## config.mk

```make
export PLATFORM = ihp-sg13g2
export DESIGN_NAME = axis_skid_buffer
export DESIGN_NICKNAME = d
export VERILOG_FILES = /design/src/rtl/spectrum_packet_checker_axis_skid_buffer.sv
export SDC_FILE = /design/constraint.sdc
export NUM_CORES = 1
export LEC_CHECK = 0
export BUFFER_PORTS_ARGS = -buffer_cell sg13g2_buf_4
export CORE_MARGIN = 18
export CORE_UTILIZATION = 56
export DETAILED_ROUTE_END_ITERATION = 8
export PLACE_DENSITY = 0.86
export SETUP_SLACK_MARGIN = 0.4
export SKIP_CTS_REPAIR_TIMING = 1
export SLEW_MARGIN = 15
export SYNTH_ARGS = -nofsm -noshare
export SYNTH_HDL_FRONTEND = slang
export SYNTH_SLANG_ARGS = --single-unit
```

## constraint.sdc

```tcl
create_clock -name clk -period 1.8 [get_ports clk]
set_input_delay 0.36 -clock clk [delete_from_list [all_inputs] [get_ports clk]]
set_output_delay 0.36 -clock clk [all_outputs]
set_load 0.1 [all_outputs]
```

## src/rtl/spectrum_packet_checker_axis_skid_buffer.sv

```systemverilog
// -----------------------------------------------------------------------------
// axis_skid_buffer
// Two-entry registered AXI-Stream slice. Both s_ready and all m_* outputs come
// straight from flops, so neither direction has a combinational path through
// this block. One entry is the output register, the other catches the word
// that arrives in the cycle the downstream stalls.
//
// Ports:
//   clk, rst_n         clock, asynchronous active-low reset
//   s_data/s_last      upstream payload
//   s_valid/s_ready    upstream handshake (s_ready = skid entry empty)
//   m_data/m_last      downstream payload, held stable while stalled
//   m_valid/m_ready    downstream handshake
// -----------------------------------------------------------------------------
module axis_skid_buffer #(
   parameter int DATA_W = 32
) (
   input  logic              clk,
   input  logic              rst_n,
   input  logic [DATA_W-1:0] s_data,
   input  logic              s_last,
   input  logic              s_valid,
   output logic              s_ready,
   output logic [DATA_W-1:0] m_data,
   output logic              m_last,
   output logic              m_valid,
   input  logic              m_ready
);

   logic              out_valid;
   logic [DATA_W-1:0] out_data;
   logic              out_last;
   logic              skid_valid;
   logic [DATA_W-1:0] skid_data;
   logic              skid_last;
   logic              ready_r;
   logic              in_xfer;
   logic              out_free;

   always_comb begin
      in_xfer  = s_valid && ready_r;
      // Output register can take a new word if it is empty or being drained
      out_free = !out_valid || m_ready;
   end

   always_ff @(posedge clk or negedge rst_n) begin
      if (!rst_n) begin
         out_valid  <= 1'b0;
         out_data   <= '0;
         out_last   <= 1'b0;
         skid_valid <= 1'b0;
         skid_data  <= '0;
         skid_last  <= 1'b0;
         ready_r    <= 1'b0;
      end else if (out_free) begin
         // The skid entry is older than anything on the input, so it goes first.
         // in_xfer cannot be set together with skid_valid because ready_r is low.
         if (skid_valid) begin
            out_valid  <= 1'b1;
            out_data   <= skid_data;
            out_last   <= skid_last;
            skid_valid <= 1'b0;
         end else if (in_xfer) begin
            out_valid <= 1'b1;
            out_data  <= s_data;
            out_last  <= s_last;
         end else begin
            out_valid <= 1'b0;
         end
         ready_r <= 1'b1;
      end else if (in_xfer) begin
         // Output stalled: park the word and stop accepting
         skid_valid <= 1'b1;
         skid_data  <= s_data;
         skid_last  <= s_last;
         ready_r    <= 1'b0;
      end
   end

   assign s_ready = ready_r;
   assign m_valid = out_valid;
   assign m_data  = out_data;
   assign m_last  = out_last;

endmodule

```

## ihp-sg13g2_excerpts/config.mk

```make
# Excerpt of ihp-sg13g2/config.mk
# A value set with ?= is a default, which the design's own settings replace.
export DONT_USE_CELLS += \
sg13g2_lgcp_1 \
sg13g2_sighold \
sg13g2_slgcp_1 \
sg13g2_dfrbp_2
export MIN_ROUTING_LAYER    ?= Metal2
export MAX_ROUTING_LAYER    ?= Metal5
```

## ihp-sg13g2_excerpts/tech.lef

```lef
# Excerpt of ihp-sg13g2/lef/sg13g2_tech.lef
LAYER Metal1
  TYPE ROUTING ;
  DIRECTION HORIZONTAL ;
  PITCH 0.42 ;
  WIDTH 0.16 ;
END Metal1
LAYER Metal2
  TYPE ROUTING ;
  DIRECTION VERTICAL ;
  PITCH 0.48 ;
  WIDTH 0.20 ;
END Metal2
LAYER Metal3
  TYPE ROUTING ;
  DIRECTION HORIZONTAL ;
  PITCH 0.42 ;
  WIDTH 0.20 ;
END Metal3
LAYER Metal4
  TYPE ROUTING ;
  DIRECTION VERTICAL ;
  PITCH 0.48 ;
  WIDTH 0.20 ;
END Metal4
LAYER Metal5
  TYPE ROUTING ;
  DIRECTION HORIZONTAL ;
  PITCH 0.42 ;
  WIDTH 0.20 ;
END Metal5
# Excerpt of ihp-sg13g2/lef/sg13g2_stdcell.lef
SITE CoreSite
  CLASS CORE ;
  SIZE 0.48 BY 3.78 ;
END CoreSite
```

## ihp-sg13g2_excerpts/setRC.tcl

```tcl
# Excerpt of ihp-sg13g2/setRC.tcl
# kohm/um and pF/um, for estimates until the routed wires are extracted.
set_layer_rc -layer Metal2 -resistance 2.53519E-03 -capacitance 1.69121E-04
set_layer_rc -layer Metal3 -resistance 1.54329E-03 -capacitance 1.82832E-04
set_layer_rc -layer Metal4 -resistance 6.31424E-04 -capacitance 1.66454E-04
set_layer_rc -layer Metal5 -resistance 6.84051E-04 -capacitance 8.57431E-05
set_wire_rc -signal -resistance 2.07259E-03 -capacitance 1.73072E-04
set_wire_rc -clock -resistance 2.48603E-03 -capacitance 1.44812E-04
```

## ihp-sg13g2_excerpts/cells.lib

```liberty
/* An excerpt, not the whole library; the values are those that the flow read. Cells: for some kinds
   of gate, the type with the most instances after synthesis (run 1). It also covers part of the
   worst setup path after synthesis (run 1). Delay tables are given for some arcs of that path, cut
   to the rows and columns near its slews and loads. Of an arc's conditions, only those that set its
   delay on the path are kept. Further tables are examples, with their first few index points only.
   Everything else is left out. */
/* ihp-sg13g2/lib/sg13g2_stdcell_typ_1p20V_25C.lib */
library (sg13g2_stdcell_typ_1p20V_25C) {
  delay_model : table_lookup;
  capacitive_load_unit (1,pf);
  leakage_power_unit : "1pW";
  time_unit : "1ns";
  voltage_unit : "1V";
  nom_temperature : 25;
  nom_voltage : 1.2;
  operating_conditions (sg13g2_stdcell_typ_1p20V_25C) {
    process : 1;
    temperature : 25;
    voltage : 1.2;
  }
  power_lut_template (POWER_7x7ds1) {
    variable_1 : input_transition_time;
    variable_2 : total_output_net_capacitance;
  }
  lu_table_template (TIMING_DELAY_7x7ds1) {
    variable_1 : input_net_transition;
    variable_2 : total_output_net_capacitance;
  }
  power_lut_template (passive_POWER_7x1ds1) {
    variable_1 : input_transition_time;
  }
  cell (sg13g2_and3_1) {
    area : 12.7008;
    pin (X) {
      direction : "output";
      function : "(A*B*C)";
      timing () {
        related_pin : "C";
        timing_sense : positive_unate;
        timing_type : combinational;
        cell_rise (TIMING_DELAY_7x7ds1) {
          index_1 ("0.0186, 0.0966");
          index_2 ("0.001, 0.0234");
          values ( \
            "0.102966, 0.178324", \
            "0.132, 0.208011" \
          );
        }
      }
    }
    pin (A) {
      direction : "input";
      capacitance : 0.00253572;
    }
    pin (B) {
      direction : "input";
      capacitance : 0.00251441;
    }
    pin (C) {
      direction : "input";
      capacitance : 0.00252248;
    }
  }
  cell (sg13g2_buf_16) {
    area : 45.36;
    pin (X) {
      direction : "output";
      function : "A";
      timing () {
        related_pin : "A";
        timing_sense : positive_unate;
        timing_type : combinational;
        cell_rise (TIMING_DELAY_7x7ds1) {
          index_1 ("0.0186, 0.0966");
          index_2 ("0.001, 0.3744");
          values ( \
            "0.0559696, 0.129942", \
            "0.09361, 0.168776" \
          );
        }
      }
    }
    pin (A) {
      direction : "input";
      capacitance : 0.0170499;
    }
  }
  cell (sg13g2_buf_8) {
    area : 23.5872;
    cell_leakage_power : 692.69;
    pin (X) {
      direction : "output";
      function : "A";
    }
    pin (A) {
      direction : "input";
      capacitance : 0.00856578;
    }
  }
  cell (sg13g2_dfrbpq_1) {
    area : 48.9888;
    cell_leakage_power : 510.516;
    pin (Q) {
      direction : "output";
      function : "IQ";
      timing () {
        related_pin : "CLK";
        timing_sense : non_unate;
        timing_type : rising_edge;
        cell_rise (TIMING_DELAY_7x7ds1) {
          index_1 ("0.0186, 0.0966");
          index_2 ("0.039, 0.0648, 0.108");
          values ( \
            "0.264872, 0.336742, 0.456284", \
            "0.303134, 0.374646, 0.494267" \
          );
        }
      }
    }
    pin (CLK) {
      direction : "input";
      capacitance : 0.00276968;
      internal_power () {
        rise_power (passive_POWER_7x1ds1) {
          index_1 ("0.0186, 0.0966");
          values ( \
            "0.0110468, 0.0106605" \
          );
        }
      }
    }
    pin (D) {
      direction : "input";
      capacitance : 0.00141962;
    }
    pin (RESET_B) {
      direction : "input";
      capacitance : 0.00508666;
    }
    ff (IQ,IQN) {
      clear : "RESET_B'";
      clocked_on : "CLK";
      next_state : "D";
    }
  }
  cell (sg13g2_mux2_1) {
    area : 18.144;
    cell_leakage_power : 246.339;
    pin (X) {
      direction : "output";
      function : "(!S*A0)+(S*A1)";
      timing () {
        related_pin : "S";
        timing_sense : negative_unate;
        timing_type : combinational;
        when : "(A0 * !A1)";
        cell_fall (TIMING_DELAY_7x7ds1) {
          index_1 ("0.0186, 0.0966");
          index_2 ("0.001, 0.0234");
          values ( \
            "0.138607, 0.204684", \
            "0.171992, 0.237997" \
          );
        }
      }
      internal_power () {
        related_pin : "S";
        rise_power (POWER_7x7ds1) {
          index_1 ("0.0186, 0.0966, 0.174");
          index_2 ("0.001, 0.0234, 0.039");
          values ( \
            "0.00907677, 0.00945737, 0.00948487", \
            "0.00898543, 0.00934673, 0.00940513", \
            "0.00895423, 0.00924473, 0.00930633" \
          );
        }
      }
    }
    pin (A0) {
      direction : "input";
      capacitance : 0.00278055;
    }
    pin (A1) {
      direction : "input";
      capacitance : 0.00288461;
    }
    pin (S) {
      direction : "input";
      capacitance : 0.00505031;
    }
  }
  cell (sg13g2_nor2b_2) {
    area : 12.7008;
    pin (Y) {
      direction : "output";
      function : "!(A+!B_N)";
      timing () {
        related_pin : "B_N";
        timing_sense : positive_unate;
        timing_type : combinational;
        cell_rise (TIMING_DELAY_7x7ds1) {
          index_1 ("0.174, 0.3294, 0.6408");
          index_2 ("0.001, 0.0468");
          values ( \
            "0.14183, 0.278166", \
            "0.178896, 0.316831", \
            "0.230183, 0.372619" \
          );
        }
      }
    }
    pin (A) {
      direction : "input";
      capacitance : 0.00567165;
    }
    pin (B_N) {
      direction : "input";
      capacitance : 0.00268047;
    }
  }
}
```

# Cells and area after synthesis (run 1), for the excerpt's cell types
# synth_cell_usage
lib_cell	count	area_um2
mux2_1	96	1741.8
dfrbpq_1	69	3380.2
buf_8	5	117.9
buf_16	3	136.1
and3_1	1	12.7
nor2b_2	1	12.7
types not in the excerpt (9)	13	150.6
total	188	5552.1

# Cell delays on the worst setup path before layout (run 1)
# OpenSTA, ideal clock, no wires.
# synth_launch
path_type	register to register
launch_clock_arrival_ns	0.0000
# synth_arcs
lib_cell	pins	edges	in_slew_ns	fanout	load_pF	arc_delay_ns
dfrbpq_1	CLK to Q	rise to rise	0.0000	3	0.1059	0.4413
nor2b_2	B_N to Y	rise to rise	0.4337	3	0.0116	0.2284
and3_1	C to X	rise to rise	0.0736	1	0.0087	0.1495
buf_8	A to X	rise to rise	0.0632	6	0.0673	0.1036
buf_16	A to X	rise to rise	0.0480	10	0.0510	0.0801
mux2_1	S to X	rise to fall	0.0279	1	0.0014	0.1438
# synth_path_end
arrival_ns	1.1469
t_required_ns	1.6784
path_slack_ns	0.5315

==> impl_metrics.csv, run 1 <==
group,metric,value,unit
setup_path,worstPathArrival,1500,ps
die,die_h,135.6,µm
route,wl_metal2,5001,µm
timing,fin_crit_sh,71.97,%
synth,yosysUniqueCellTypes,15,
global_route,grtUsageTotal,7.413,%
setup_path,cpMostUsedCell,"buf_2",
power,ir_worst_vdd,5294,µV
die,row_count,26,
synth,synth.avg_cell_area,29.53,µm²
setup_path,start_kind,"register",
setup_path,path_buf_inv,2,
setup_path,r2r_start,"m_valid$_DFFE_PN0P_",
setup_path,worstSetupPathType,"register to register",
global_route,grt_pass1_wl,14320,µm
synth,ys_warn_count,1,
min_path,hold_path.class,"input pin to register",
synth,synth-seq-area-share,60.88,%
setup_path,cp-end-kind,"register",
timing,finalHoldViolations,0,
setup_path,r2r_cells,5,
setup_path,cp_cell_sequence,"nor2b_2 -> and3_1 -> buf_2 -> buf_2 -> mux2_1",
synth,syn_inst,188,
timing,rsz0062_at_grt,"no",
place,numPortBuffers,71,
cts,htreeDepth,4,
route,drtIter0Drc,65,
timing,fin_setup_tns,0,ps
setup_path,cpMaxStageDelayCell,"and3_1",
cts,clk_latency,330,ps
timing,worst_slew_pin_slew,245.5,ps
route,finalWirelength,9119,µm
global_route,grt_pass1_vias,2041,
cts,cts_buffer_depth,2,
timing,setup_violations,0,
die,start_util,57.13,%
layout,drive_above_1_share,32.56,%
status,status,"finished with violations",
timing,relSlewSlack,90.21,%
power,p_per_area,796.3,nW/µm²
die,io_pins,72,
die,n_tap_cell,0,
timing,slew_viol_final,0,
cts,cts_tree,"done",
power,p_leak,236.0,nW
timing,fanout_violations,1,
power,power.total,0.005544,W
global_route,grt_overflow_total,0,
status,failed_checks,"fanout limit",
route,drc,0,
setup_path,crit_cells,5,
route,vias,1758,
die,die_area,18380,µm²
layout,antennaDiodeCount,0,
global_route,antenna_found_initial,0,
layout,area_delta_synth_final,25.39,%
synth,yosys_register_bits,69,
route,vias_per_cell,5.841,
layout,fin_cells,301,
setup_path,r2r_slack,500,ps
route,first_pass_iters,3,
layout,nNetsFinal,329,
setup_path,worstPathRequired,2010,ps
min_path,hp-start,"s_valid",
route,wl_per_cell,30.30,µm
min_path,holdPathEnd,"s_ready$_DFFE_PN0P_",
place,dpl.hpwl,6931,µm
cts,cts.sinks,69,
die,core_area,9718,µm²
place,dp_cells,273,
min_path,min_path_cells,2,
route,ant_nets,0,
setup_path,crit_path_max_incr_delay,270,ps
timing,holdWs,194.7,ps
cts,cts_buffers,17,
place,place.gp.congestion,0.5119,
route,metal4_length,28,µm
die,die_w,135.6,µm
setup_path,cp_max_fo,8,
timing,max_freq,0.7719,GHz
cts,root_buffer,"buf_4",
global_route,grt_max_degree,17,
setup_path,cp_top_family,"simple AND/OR/NAND/NOR gates",
timing,clock-skew-final,2.947,ps
run,max_cap_violations,0,
setup_path,r2r_end,"skid_data[6]$_DFFE_PN0P_",
route,dr_wl_metal3,4088,µm
synth,synthesis.area,5552,µm²
synth,synthesis.nets,225,
timing,finalCriticalPeriod,1296,ps
cts,path_clk_slew,30,ps
layout,final_util,71.64,%
metrics by stage:
| step | instance area, µm² | setup WS (ps) |
|---|---|---|
| 2_1_floorplan | 5552 | 531.5 |
| 3_3_place_gp | 6510 | 420.9 |
| 3_5_place_dp | 6510 | 347.4 |
| 4_1_cts | 6962 | 502.4 |
| 5_1_grt | 6962 | 403.5 |
| 6_report | 6962 | 504.5 |
cells in the mapped netlist (all sizes together):
| master | number | share of area (%) |
|---|---|---|
| and3 | 1 | 0.23 |
| buf | 11 | 5.1 |
| mux2 | 99 | 32 |
| nand2b | 1 | 0.16 |
| dfrbpq | 69 | 61 |
| nor2 | 2 | 0.33 |
| inv | 1 | 0.098 |
| nor2b | 1 | 0.23 |
| nand2 | 1 | 0.13 |
| o21ai | 1 | 0.16 |
| a21oi | 1 | 0.26 |
sequential cells by signal, summed over array words and instances, names as in the netlist:
| name | count |
|---|---|
| m_last | 1 |
| skid_last | 1 |
| s_ready | 1 |
| skid_data | 32 |
| m_data | 32 |
| skid_valid | 1 |
| m_valid | 1 |
worst max path at each step:
stage,startpoint,end,slack [ps]
after detailed placement,m_ready,skid_data[14]$_DFFE_PN0P_,350
after global placement,m_ready,skid_data[2]$_DFFE_PN0P_,420
final,m_valid$_DFFE_PN0P_,skid_data[6]$_DFFE_PN0P_,500
after CTS,m_valid$_DFFE_PN0P_,skid_data[14]$_DFFE_PN0P_,500
after global routing,m_valid$_DFFE_PN0P_,skid_data[6]$_DFFE_PN0P_,400
after floorplan,m_valid$_DFFE_PN0P_,skid_data[10]$_DFFE_PN0P_,530
layout make-up:
cell class	instances	area [µm²]
timing repair buffer	96	1239
clock buffer	17	391.9
multi-input combinational	107	1885
inverter	1	5.443
clock inverter	11	59.88
fill	394	2756
sequential	69	3380
routing by layer:
| metal | global-route usage [%] | part of all wire (%) | vias up |
|---|---|---|---|
| Metal1 | - | - | 943 |
| Metal4 | 0 | 0.31 | 0 |
| Metal2 | 19.26 | 55 | 809 |
| Metal5 | 0 | 0 | - |
| Metal3 | 11.32 | 45 | 6 |
cell families after synthesis:
kind of cell / count (synthesis) / share of synthesized area (%)
AND/OR/NAND/NOR: 6 / 1.078
multiplexers: 99 / 32.45
flip-flops: 69 / 60.88
buffers and inverters: 12 / 5.163
AO/OA/AOI/OAI: 2 / 0.4248
layout by cell type (no fill, tap or decap), types with 2 or more instances in the layout:
| master | Yosys | final |
|---|---|---|
| mux2_2 | 3 | 3 |
| buf_2 | 3 | 2 |
| inv_1 | 1 | 12 |
| dfrbpq_1 | 69 | 69 |
| mux2_1 | 96 | 96 |
| buf_1 | 0 | 21 |
| buf_4 | 0 | 73 |
| buf_8 | 5 | 17 |
power breakdown:
group	switching [W]	internal [W]
combinational	0.00104	0.000592
clock	0.000436	0.000687
sequential	0.000158	0.00263
Power figures use the tool's default switching activity.
==> run 2, diff against run 1 <==
Settings changed: CORE_UTILIZATION 56 to 54, PLACE_DENSITY 0.86 to 0.83.
Clock period 1.8 ns to 1.25 ns, I/O delays scaled along.
==> run 2 against run 1 <==
Compared with the run above:
- the run still ends with fanout limit unresolved
- via count increased by 23%
- sequential power increased by 53%
- critical path type unchanged
- largest power group unchanged
- cell count increased by 18%
- first-iteration DRC count increased by 140%
- critical path depth unchanged
==> impl_metrics.csv, run 2 (synthesis gave the netlist of run 1 again) <==
group,metric,value,unit
status,status,"finished with violations",
status,failed_checks,"fanout limit",
place,dpl.hpwl,6827,µm
layout,mostFrequentLayoutCell,"mux2_1",
layout,drive_above_1_share,43.82,%
timing,fanout_violations,1,
global_route,grt_overflow_total,0,
layout,area_delta_synth_final,57.39,%
place,post_dp_cell_area,6668,µm²
layout,final_area,8738,µm²
cts,root_buffer,"buf_4",
die,row_count,26,
setup_path,cpMaxStageDelayCell,"and3_2",
min_path,min_path_cells,2,
global_route,grt_pass1_vias,2077,
global_route,grt_pass1_wl,13980,µm
route,metal4_length,168,µm
cts,htreeDepth,4,
timing,finalHoldViolations,0,
global_route,grtUsageTotal,6.724,%
power,p_leak,199.8,nW
die,die_area,18880,µm²
setup_path,r2r_cells,5,
global_route,antenna_found_initial,0,
setup_path,r2r_end,"skid_data[28]$_DFFE_PN0P_",
min_path,holdPathEnd,"s_ready$_DFFE_PN0P_",
layout,nNetsFinal,380,
cts,clk_latency,330,ps
die,core_area,9907,µm²
die,io_pins,72,
timing,max_freq,0.9619,GHz
timing,worst_slew_pin_slew,262.3,ps
route,wl_metal2,7388,µm
die,n_tap_cell,0,
route,drtIter0Drc,154,
setup_path,worstPathRequired,1460,ps
setup_path,cp_max_fo,6,
cts,path_clk_slew,40,ps
power,p_per_area,1083,nW/µm²
setup_path,worstSetupPathType,"register to register",
timing,clock-skew-final,5.423,ps
timing,finalCriticalPeriod,1040,ps
route,wl_per_cell,35.80,µm
timing,setup_violations,0,
global_route,grt_max_degree,17,
timing,fin_crit_sh,83.17,%
setup_path,start_kind,"register",
min_path,hp-start,"s_valid",
place,numPortBuffers,71,
setup_path,cp_cell_sequence,"nor2b_2 -> and3_2 -> buf_8 -> buf_1 -> mux2_1",
route,highest_layer,"Metal4",
route,drc,0,
setup_path,crit_path_max_incr_delay,200,ps
die,die_w,137.4,µm
die,start_util,56.04,%
place,place.gp.congestion,0.5352,
timing,fin_setup_tns,0,ps
timing,setup_slack,210.4,ps
timing,rsz0062_at_grt,"yes",
route,dr_wl_metal3,5188,µm
setup_path,path_buf_inv,2,
place,dp_slack,104.6,ps
setup_path,worstPathArrival,1250,ps
min_path,hold_path.class,"input pin to register",
cts,cts.sinks,69,
route,first_pass_iters,4,
route,vias,2167,
timing,slew_viol_final,0,
power,ir_worst_vdd,7317,µV
route,finalWirelength,12750,µm
setup_path,r2r_slack,210,ps
cts,cts_tree,"done",
setup_path,cp-end-kind,"register",
setup_path,r2r_start,"m_valid$_DFFE_PN0P_",
layout,layout_common_cells,"96 x mux2_1, 53 x buf_1, 40 x buf_8",
setup_path,cp_top_family,"simple AND/OR/NAND/NOR gates",
run,max_cap_violations,0,
route,vias_per_cell,6.087,
cts,cts_buffer_depth,2,
die,die_h,137.4,µm
route,ant_nets,0,
layout,antennaDiodeCount,0,
cts,cts_buffers,17,
timing,relSlewSlack,89.54,%
==> run 2: how the worst max path moves through the flow <==
stage / from / endpoint / depth (start not counted)
global placement: m_ready / skid_data[14]$_DFFE_PN0P_ / 6
global route: m_valid$_DFFE_PN0P_ / skid_data[28]$_DFFE_PN0P_ / 5
floorplan: m_valid$_DFFE_PN0P_ / skid_data[10]$_DFFE_PN0P_ / 5
detailed placement: m_ready / skid_data[11]$_DFFE_PN0P_ / 6
CTS: skid_valid$_DFFE_PN0P_ / m_data[15]$_DFFE_PN0P_ / 4
finish: m_valid$_DFFE_PN0P_ / skid_data[28]$_DFFE_PN0P_ / 5
==> run 2: per-stage QoR <==
step / total power, W / hold slack [ps] / util [%] / instances
2_1_floorplan: 0.005764 / 298.9 / - / 188
3_3_place_gp: 0.006409 / 293.6 / 67.31 / 279
3_5_place_dp: 0.006445 / 299.4 / 67.31 / 279
4_1_cts: 0.008104 / 84.70 / 72.16 / 311
5_1_grt: 0.009722 / 74.42 / 88.21 / 356
6_report: 0.009468 / 91.60 / 88.21 / 356
==> run 2: cell type report <==
type                    instances  area (µm²)
clock buffers                  21       420.9
clock inverters                11       59.88
fillers                       228        1168
inverters                       1       5.443
multi-input cells             107        1885
flip-flops and latches         69        3442
repair buffers                147        2925
==> run 2: report_power, final <==
| group | total (W) | switching, W | internal [W] |
|---|---|---|---|
| registers | 0.00427 | 0.000402 | 0.00387 |
| logic | 0.00350 | 0.00166 | 0.00184 |
| clock network | 0.00170 | 0.000676 | 0.00103 |
| total | 0.00947 | 0.00274 | 0.00673 |
==> run 2: per-layer routing <==
| metal | vias to the layer above | track usage, % |
|---|---|---|
| Metal3 | 33 | 10.60 |
| Metal2 | 1065 | 17.10 |
| Metal4 | 0 | 0 |
| Metal5 | - | 0 |
| Metal1 | 1069 | - |
